**src/rtl/change_dispenser_pkg.sv**
```systemverilog
// Shared types and constants for the change dispenser: coin codes, status codes,
// FSM states and the nickel-unit value of each coin.
package change_pkg;

    typedef enum logic [1:0] {
        NONE    = 2'd0,
        NICKEL  = 2'd1,
        DIME    = 2'd2,
        QUARTER = 2'd3
    } coin_e;

    typedef enum logic [1:0] {
        EXACT        = 2'd0,
        CHANGE_OK    = 2'd1,
        CHANGE_SHORT = 2'd2,
        UNDERPAID    = 2'd3
    } status_e;

    typedef enum logic [1:0] {
        IDLE     = 2'd0,
        CALC     = 2'd1,
        DISPENSE = 2'd2,
        DONE     = 2'd3
    } state_e;

    localparam logic [2:0] Q_VAL = 3'd5;
    localparam logic [2:0] D_VAL = 3'd2;
    localparam logic [2:0] N_VAL = 3'd1;

    function automatic logic [2:0] coin_value(input coin_e c);
        case (c)
            QUARTER: coin_value = Q_VAL;
            DIME:    coin_value = D_VAL;
            NICKEL:  coin_value = N_VAL;
            default: coin_value = 3'd0;
        endcase
    endfunction

endpackage

```
**src/rtl/change_dispenser_if.sv**
```systemverilog
// Bundle of the start, restock, coin-stream and result signals of the dispenser.
// The master side is the payment front-end / actuator environment.
interface change_dispenser_if
    import change_pkg::*;
#(
    parameter int AMT_W = 8,
    parameter int CNT_W = 4
);
    logic             start_valid;
    logic             start_ready;
    logic [AMT_W-1:0] cost;
    logic [AMT_W-1:0] paid;
    logic             restock_valid;
    logic             restock_ready;
    logic [CNT_W-1:0] restock_q;
    logic [CNT_W-1:0] restock_d;
    logic [CNT_W-1:0] restock_n;
    logic             coin_valid;
    logic             coin_ready;
    coin_e            coin;
    logic             done;
    status_e          status;
    logic [AMT_W-1:0] remaining;
    logic [CNT_W-1:0] inv_q;
    logic [CNT_W-1:0] inv_d;
    logic [CNT_W-1:0] inv_n;

    modport master (
        output start_valid, cost, paid,
        output restock_valid, restock_q, restock_d, restock_n,
        output coin_ready,
        input  start_ready, restock_ready, coin_valid, coin,
        input  done, status, remaining, inv_q, inv_d, inv_n
    );

    modport slave (
        input  start_valid, cost, paid,
        input  restock_valid, restock_q, restock_d, restock_n,
        input  coin_ready,
        output start_ready, restock_ready, coin_valid, coin,
        output done, status, remaining, inv_q, inv_d, inv_n
    );
endinterface

```
**src/rtl/change_dispenser_coin_select.sv**
```systemverilog
// Greedy coin picker: largest coin whose value fits in the remaining change and
// which is still in stock; NONE when nothing qualifies.
module change_dispenser_coin_select
    import change_pkg::*;
#(
    parameter int AMT_W = 8,
    parameter int CNT_W = 4
) (
    input  logic [AMT_W-1:0] remaining,
    input  logic [CNT_W-1:0] cnt_q,
    input  logic [CNT_W-1:0] cnt_d,
    input  logic [CNT_W-1:0] cnt_n,
    output coin_e            sel
);

    // Priority QUARTER > DIME > NICKEL, value may equal the remaining amount
    always_comb begin
        sel = NONE;
        if ((cnt_q != '0) && (AMT_W'(Q_VAL) <= remaining)) begin
            sel = QUARTER;
        end else if ((cnt_d != '0) && (AMT_W'(D_VAL) <= remaining)) begin
            sel = DIME;
        end else if ((cnt_n != '0) && (AMT_W'(N_VAL) <= remaining)) begin
            sel = NICKEL;
        end else begin
            sel = NONE;
        end
    end

endmodule

```
**src/rtl/change_dispenser.sv**
```systemverilog
// Sequential change dispenser: accepts a (cost, paid) transaction, keeps its own
// coin inventory and streams greedy change one coin per accepted beat.
module change_dispenser
    import change_pkg::*;
#(
    parameter int AMT_W     = 8,
    parameter int CNT_W     = 4,
    parameter int MAX_COINS = 4
) (
    input logic         clk,
    input logic         rst_n,
    change_dispenser_if.slave bus
);

    localparam int CC_W = (MAX_COINS < 2) ? 1 : $clog2(MAX_COINS + 1);

    state_e           state_r;
    state_e           state_nxt_s;
    logic [AMT_W-1:0] cost_r;
    logic [AMT_W-1:0] paid_r;
    logic [AMT_W-1:0] remaining_r;
    status_e          status_r;
    logic             done_r;
    logic [CNT_W-1:0] inv_q_r;
    logic [CNT_W-1:0] inv_d_r;
    logic [CNT_W-1:0] inv_n_r;
    logic [CC_W-1:0]  coin_cnt_r;

    coin_e            sel_s;
    coin_e            coin_s;
    logic             coin_valid_s;
    logic             idle_s;
    logic             start_fire_s;
    logic             restock_fire_s;
    logic             coin_fire_s;
    logic [AMT_W-1:0] coin_amt_s;

    function automatic logic [CNT_W-1:0] sat_add(input logic [CNT_W-1:0] a,
                                                 input logic [CNT_W-1:0] b);
        logic [CNT_W:0] sum;
        sum = {1'b0, a} + {1'b0, b};
        sat_add = sum[CNT_W] ? {CNT_W{1'b1}} : sum[CNT_W-1:0];
    endfunction

    change_dispenser_coin_select #(
        .AMT_W (AMT_W),
        .CNT_W (CNT_W)
    ) u_coin_select (
        .remaining (remaining_r),
        .cnt_q     (inv_q_r),
        .cnt_d     (inv_d_r),
        .cnt_n     (inv_n_r),
        .sel       (sel_s)
    );

    // FSM state register
    always_ff @(posedge clk or negedge rst_n) begin
        if (!rst_n) begin
            state_r <= IDLE;
        end else begin
            state_r <= state_nxt_s;
        end
    end

    // FSM outputs and handshake qualifiers, all derived from registered state
    always_comb begin
        idle_s       = (state_r == IDLE);
        coin_valid_s = 1'b0;
        coin_s       = NONE;
        if ((state_r == DISPENSE) && (sel_s != NONE) &&
            (coin_cnt_r < CC_W'(MAX_COINS))) begin
            coin_valid_s = 1'b1;
            coin_s       = sel_s;
        end else begin
            coin_valid_s = 1'b0;
            coin_s       = NONE;
        end
        start_fire_s   = idle_s & bus.start_valid;
        restock_fire_s = idle_s & bus.restock_valid;
        coin_fire_s    = coin_valid_s & bus.coin_ready;
        coin_amt_s     = AMT_W'(coin_value(coin_s));
    end

    // FSM next-state logic
    always_comb begin
        state_nxt_s = state_r;
        case (state_r)
            IDLE:     state_nxt_s = start_fire_s ? CALC : IDLE;
            CALC:     state_nxt_s = (paid_r > cost_r) ? DISPENSE : DONE;
            // Leaving covers both "all change given" and "cannot give more"
            DISPENSE: state_nxt_s = coin_valid_s ? DISPENSE : DONE;
            DONE:     state_nxt_s = IDLE;
            default:  state_nxt_s = IDLE;
        endcase
    end

    // Transaction datapath, inventory and registered result outputs
    always_ff @(posedge clk or negedge rst_n) begin
        if (!rst_n) begin
            cost_r      <= '0;
            paid_r      <= '0;
            remaining_r <= '0;
            status_r    <= EXACT;
            done_r      <= 1'b0;
            inv_q_r     <= '0;
            inv_d_r     <= '0;
            inv_n_r     <= '0;
            coin_cnt_r  <= '0;
        end else begin
            done_r <= (state_nxt_s == DONE);
            case (state_r)
                IDLE: begin
                    if (start_fire_s) begin
                        cost_r <= bus.cost;
                        paid_r <= bus.paid;
                    end
                    if (restock_fire_s) begin
                        inv_q_r <= sat_add(inv_q_r, bus.restock_q);
                        inv_d_r <= sat_add(inv_d_r, bus.restock_d);
                        inv_n_r <= sat_add(inv_n_r, bus.restock_n);
                    end
                end
                CALC: begin
                    coin_cnt_r <= '0;
                    if (paid_r < cost_r) begin
                        remaining_r <= cost_r - paid_r;
                        status_r    <= UNDERPAID;
                    end else if (paid_r == cost_r) begin
                        remaining_r <= '0;
                        status_r    <= EXACT;
                    end else begin
                        remaining_r <= paid_r - cost_r;
                    end
                end
                DISPENSE: begin
                    if (coin_fire_s) begin
                        remaining_r <= remaining_r - coin_amt_s;
                        coin_cnt_r  <= coin_cnt_r + CC_W'(1'b1);
                        case (coin_s)
                            QUARTER: inv_q_r <= inv_q_r - CNT_W'(1'b1);
                            DIME:    inv_d_r <= inv_d_r - CNT_W'(1'b1);
                            NICKEL:  inv_n_r <= inv_n_r - CNT_W'(1'b1);
                            default: inv_n_r <= inv_n_r;
                        endcase
                    end else if (!coin_valid_s) begin
                        status_r <= (remaining_r == '0) ? CHANGE_OK : CHANGE_SHORT;
                    end
                end
                default: begin
                    coin_cnt_r <= coin_cnt_r;
                end
            endcase
        end
    end

    assign bus.start_ready   = idle_s;
    assign bus.restock_ready = idle_s;
    assign bus.coin_valid    = coin_valid_s;
    assign bus.coin          = coin_s;
    assign bus.done          = done_r;
    assign bus.status        = status_r;
    assign bus.remaining     = remaining_r;
    assign bus.inv_q         = inv_q_r;
    assign bus.inv_d         = inv_d_r;
    assign bus.inv_n         = inv_n_r;

endmodule

```
**src/flat_wrapper.sv**
```systemverilog
// flat-port wrapper written by rule: the top's interface ports become plain ports
module change_dispenser_flat import change_pkg::*;
#(
    parameter int AMT_W     = 8,
    parameter int CNT_W     = 4,
    parameter int MAX_COINS = 4
)
  (clk, rst_n, bus_start_valid, bus_cost, bus_paid, bus_restock_valid, bus_restock_q, bus_restock_d, bus_restock_n, bus_coin_ready, bus_start_ready, bus_restock_ready, bus_coin_valid, bus_coin, bus_done, bus_status, bus_remaining, bus_inv_q, bus_inv_d, bus_inv_n);
  change_dispenser_if #(.AMT_W(AMT_W), .CNT_W(CNT_W)) bus_i ();
  input logic clk;
  input logic rst_n;
  input wire logic [$bits(bus_i.start_valid)-1:0] bus_start_valid;
  input wire logic [$bits(bus_i.cost)-1:0] bus_cost;
  input wire logic [$bits(bus_i.paid)-1:0] bus_paid;
  input wire logic [$bits(bus_i.restock_valid)-1:0] bus_restock_valid;
  input wire logic [$bits(bus_i.restock_q)-1:0] bus_restock_q;
  input wire logic [$bits(bus_i.restock_d)-1:0] bus_restock_d;
  input wire logic [$bits(bus_i.restock_n)-1:0] bus_restock_n;
  input wire logic [$bits(bus_i.coin_ready)-1:0] bus_coin_ready;
  output wire logic [$bits(bus_i.start_ready)-1:0] bus_start_ready;
  output wire logic [$bits(bus_i.restock_ready)-1:0] bus_restock_ready;
  output wire logic [$bits(bus_i.coin_valid)-1:0] bus_coin_valid;
  output wire logic [$bits(bus_i.coin)-1:0] bus_coin;
  output wire logic [$bits(bus_i.done)-1:0] bus_done;
  output wire logic [$bits(bus_i.status)-1:0] bus_status;
  output wire logic [$bits(bus_i.remaining)-1:0] bus_remaining;
  output wire logic [$bits(bus_i.inv_q)-1:0] bus_inv_q;
  output wire logic [$bits(bus_i.inv_d)-1:0] bus_inv_d;
  output wire logic [$bits(bus_i.inv_n)-1:0] bus_inv_n;
  assign bus_i.start_valid = bus_start_valid;
  assign bus_i.cost = bus_cost;
  assign bus_i.paid = bus_paid;
  assign bus_i.restock_valid = bus_restock_valid;
  assign bus_i.restock_q = bus_restock_q;
  assign bus_i.restock_d = bus_restock_d;
  assign bus_i.restock_n = bus_restock_n;
  assign bus_i.coin_ready = bus_coin_ready;
  assign bus_start_ready = bus_i.start_ready;
  assign bus_restock_ready = bus_i.restock_ready;
  assign bus_coin_valid = bus_i.coin_valid;
  assign bus_coin = bus_i.coin;
  assign bus_done = bus_i.done;
  assign bus_status = bus_i.status;
  assign bus_remaining = bus_i.remaining;
  assign bus_inv_q = bus_i.inv_q;
  assign bus_inv_d = bus_i.inv_d;
  assign bus_inv_n = bus_i.inv_n;
  change_dispenser #(.AMT_W(AMT_W), .CNT_W(CNT_W), .MAX_COINS(MAX_COINS)) u_core (.clk(clk), .rst_n(rst_n), .bus(bus_i));
endmodule
```
**config.mk**
```make
export PLATFORM = ihp-sg13g2
export DESIGN_NAME = change_dispenser_flat
export DESIGN_NICKNAME = d
export VERILOG_FILES = /design/src/rtl/change_dispenser_pkg.sv /design/src/rtl/change_dispenser_if.sv /design/src/rtl/change_dispenser_coin_select.sv /design/src/rtl/change_dispenser.sv /design/src/flat_wrapper.sv
export SDC_FILE = /design/constraint.sdc
export NUM_CORES = 1
export LEC_CHECK = 0
export BUFFER_PORTS_ARGS = -buffer_cell sg13g2_buf_2
export CORE_MARGIN = 18
export CORE_UTILIZATION = 55
export DETAILED_ROUTE_END_ITERATION = 10
export PLACE_DENSITY = 0.8
export SYNTH_ARGS = -nofsm -noshare
export SYNTH_HDL_FRONTEND = slang
export SYNTH_HIERARCHICAL = 1
export SYNTH_SLANG_ARGS = --single-unit
```
**constraint.sdc**
```tcl
create_clock -name clk -period 3.3 [get_ports clk]
set_input_delay 0.165 -clock clk [delete_from_list [all_inputs] [get_ports clk]]
set_output_delay 0.165 -clock clk [all_outputs]
set_load 0.1 [all_outputs]
```
==> summary.md <==
| Metric | Value |
|---|---|
| Reg-to-reg slack, setup | `~1000 ps` |
| Vias per cell | `between 6 and 7` |
| Slew @ Worst Pin | `429 ps` |
| Crit Reg-Reg Endpoint | `u_core/bus.remaining[7]` |
| Min Tclk post-route | `2260 ps` |
| Final clock skew | `around 9.3 ps` |
| Inserted Diodes | `0` |
| Clock Latency Late Sink | `240 ps` |
| Layout Nets | `570` |
| Worst setup SP type | `flop` |
| CP Max Fanout | `7` |
| CP Data Required Time | `roughly 3400 ps` |
| Net count after synthesis | `499` |
| RSZ-0062 raised after global routing | `false` |
| Final Max Slew Viols | `0` |
| PortBufs | `60` |
| Area leader, netlist | `dfrbpq_1` |
| Register area share after synthesis | `around a third` |
| CTS tree | `done` |
| Final hold vios | `0` |
| Setup tns final | `0 ps` |
| First-pass GRT wire length | `slightly above 20000 µm` |
| Die height | `143 µm` |
| WL Metal2 | `6950 µm` |
| DRT iter0 DRCs | `212` |
| Slew margin rel. | `82.9%` |
| Finished Core Util | `61.0%` |
| Clock Path Buffers | `2` |
| Area Overhead vs Synth | `8.89%` |
| Core Region | `11300 µm²` |
| Top-count cell post-synth | `o21ai_1` |
| Leak pwr | `311 nW` |
| CTS Sinks | `44` |
| Initial antenna violation count | `0` |
| Routed WL per cell | `23.5 µm` |
| Max-fanout violation count | `0` |
| Die width | `143 µm` |
| PD cells | `roughly 560 nW/µm²` |
| Post-route ant nets | `0` |
| Synth top cells by count | `71 x o21ai_1, 45 x nor2_1, 44 x dfrbpq_1, 37 x nand2_1, 34 x a21oi_1` |
| Root buf cell | `buf_4` |
| Post-CTS Resized | `0` |
| Synth unique cells | `40` |
| Hold depth | `2` |
| DRC | `0` |
| Number of buffers inserted by post-CTS setup repair | `0` |
| GRT overflow | `0` |
| Via count | `3458` |
| Metal3 wire length | `5300 µm` |
| Status | `finished clean` |
| Worst R2R Start | `u_core/bus.remaining[5]` |
| H-tree lvl count | `3` |
| Clock-pin slew on the worst setup and hold paths | `50 ps` |
| Hold buffer count at CTS | `0` |
| Largest net degree at the start of global routing | `9` |
| Hold Path End | `u_core/paid_r[4]` |
| Synth warn | `5` |
| DR WL Metal4 | `412 µm` |
| Filler Cell Count | `626` |
| Vias in the first global route | `about 3300` |
| GRT Overall Usage | `8.53%` |
| # Taps | `0` |
| Tcrit/Tclk final | `68.4%` |
| Reg2reg path depth | `13` |
| Core Rows | `28` |
| HP Class | `in -> reg` |
| DR pass1 iterations | `5` |
| Share of cells above drive strength 1 | `16.7%` |
| Hold_sp | `bus_paid[4]` |
| Worst Path Arrival | `approximately 2400 ps` |
| Dpl hpwl | `9930 µm` |
| Top routing layer used | `Metal4` |
| Endpoint class of the critical path | `flop` |
| Register bit total from synthesis | `44` |
| Cells after synthesis | `around 470` |
| Max IR drop VDD | `just over 0.006 V` |
| Top-area cell type share of the netlist area | `about a third` |
| FMAX | `roughly 0.44 GHz` |
| Synth Cell Area | `6340 µm²` |
| GP Congestion | `0.465` |
| Initial Utilization | `56.0%` |
| TritonCTS Buffers | `9` |
| Synth Flop Type | `dfrbpq_1` |
| WL final | `between 10000 and 15000 µm` |
| Largest cells by area after synthesis | `dfrbpq_1 34%, o21ai_1 10%, mux2_1 5.4%, nor2_1 5.1%, a21oi_1 4.9%` |
| Syn Area/Cell | `around 14 µm²` |
| Ports | `61` |
| Critical path type | `reg -> reg` |
| Max_cap viols | `0` |
| Die Outline Area | `20600 µm²` |
| Final setup fails | `0` |
| WHS | `112 ps` |
[worst max path at each step]
stage | start | endpoint | slack (ps) | cells past startpoint
4_1_cts | u_core/bus.inv_d[2] | u_core/bus.remaining[7] | 1110 | 13
3_3_place_gp | u_core/bus.inv_d[2] | u_core/bus.inv_q[0] | 1230 | 12
3_5_place_dp | u_core/bus.inv_d[2] | u_core/bus.remaining[7] | 1130 | 13
2_1_floorplan | u_core/bus.remaining[1] | u_core/bus.remaining[5] | 570 | 15
5_1_grt | u_core/bus.inv_d[2] | u_core/bus.remaining[7] | 860 | 13
6_report | u_core/bus.remaining[5] | u_core/bus.remaining[7] | 1040 | 13
[kinds of logic after synthesis]
| family | after synthesis | synth area share [%] |
|---|---|---|
| AND/OR/NAND/NOR | 197 | 27.9 |
| AO/OA/AOI/OAI | 141 | 22.2 |
| buffers and inverters | 54 | 7.66 |
| flip-flops | 44 | 34.0 |
| multiplexers | 23 | 6.69 |
| XOR/XNOR | 7 | 1.60 |
[metal layers]
metal	vias to the layer above	GRT usage, %
Metal1	1802	-
Metal2	1567	23.0
Metal3	89	12.4
Metal4	0	0
Metal5	-	0
[final cells by class]
cell class | count | area [µm²] | area share (%)
multi-input cells | 368 | 3700 | 53.6
flip-flops and latches | 44 | 2160 | 31.2
clock buffers | 9 | 131 | 1.89
repair buffers | 91 | 769 | 11.1
clock inverters | 4 | 21.8 | 0.315
inverters | 23 | 129 | 1.86
[critical path: stages, from the launching register on]
cell and delay [ps]:
dfrbpq_1 240, nor3_2 170, a21o_2 160, nand2_2 40
a221oi_1 370, nor2_1 130, nor3_2 170, nand2_1 130
nand2b_1 150, and2_1 150, nand3b_1 100, o21ai_1 90
nor4_1 80, or3_1 150
[registers in the layout, summed over array words and instances, names as in the netlist]
register,flops
u_core/bus.remaining,8
u_core/bus.status,2
u_core/bus.inv_n,4
u_core/bus.done,1
u_core/bus.inv_q,4
u_core/state_r,2
u_core/paid_r,8
u_core/coin_cnt_r,3
u_core/bus.inv_d,4
u_core/cost_r,8
[per-stage QoR]
step | std cells | setup WS, ps | cell area, µm² | power, mW
final | 539 | 1040 | 6910 | 3.86
after global routing | 539 | 856 | 6910 | 4.13
after CTS | 539 | 1110 | 6910 | 3.86
after detailed placement | 526 | 1130 | 6760 | 3.62
after global placement | 526 | 1230 | 6760 | 3.57
after floorplan | 466 | 568 | 6340 | 3.24
[where the power goes]
part           internal, mW  total [mW]  switching [mW]
clock network         0.104       0.230           0.125
logic                 0.814        2.38            1.56
registers              1.08        1.25           0.172
[placed cells by master, fill, tap and decap left out, types with 4 or more instances in the layout]
master / count
mux2_2: 4
dfrbpq_1: 44
inv_1: 25
nand2_1: 37
or3_1: 4
a21oi_1: 34
a22oi_1: 15
nor2_1: 45
and2_1: 10
nand2b_1: 25
xnor2_1: 5
nand3_1: 14
or2_1: 6
a21o_1: 8
mux2_1: 19
buf_2: 60
buf_4: 9
a221oi_1: 11
o21ai_1: 71
buf_1: 31
nor4_1: 6
nor3_1: 11
nand3b_1: 6
nor2b_1: 15
Note: power is estimated with default switching activity, not from simulation.
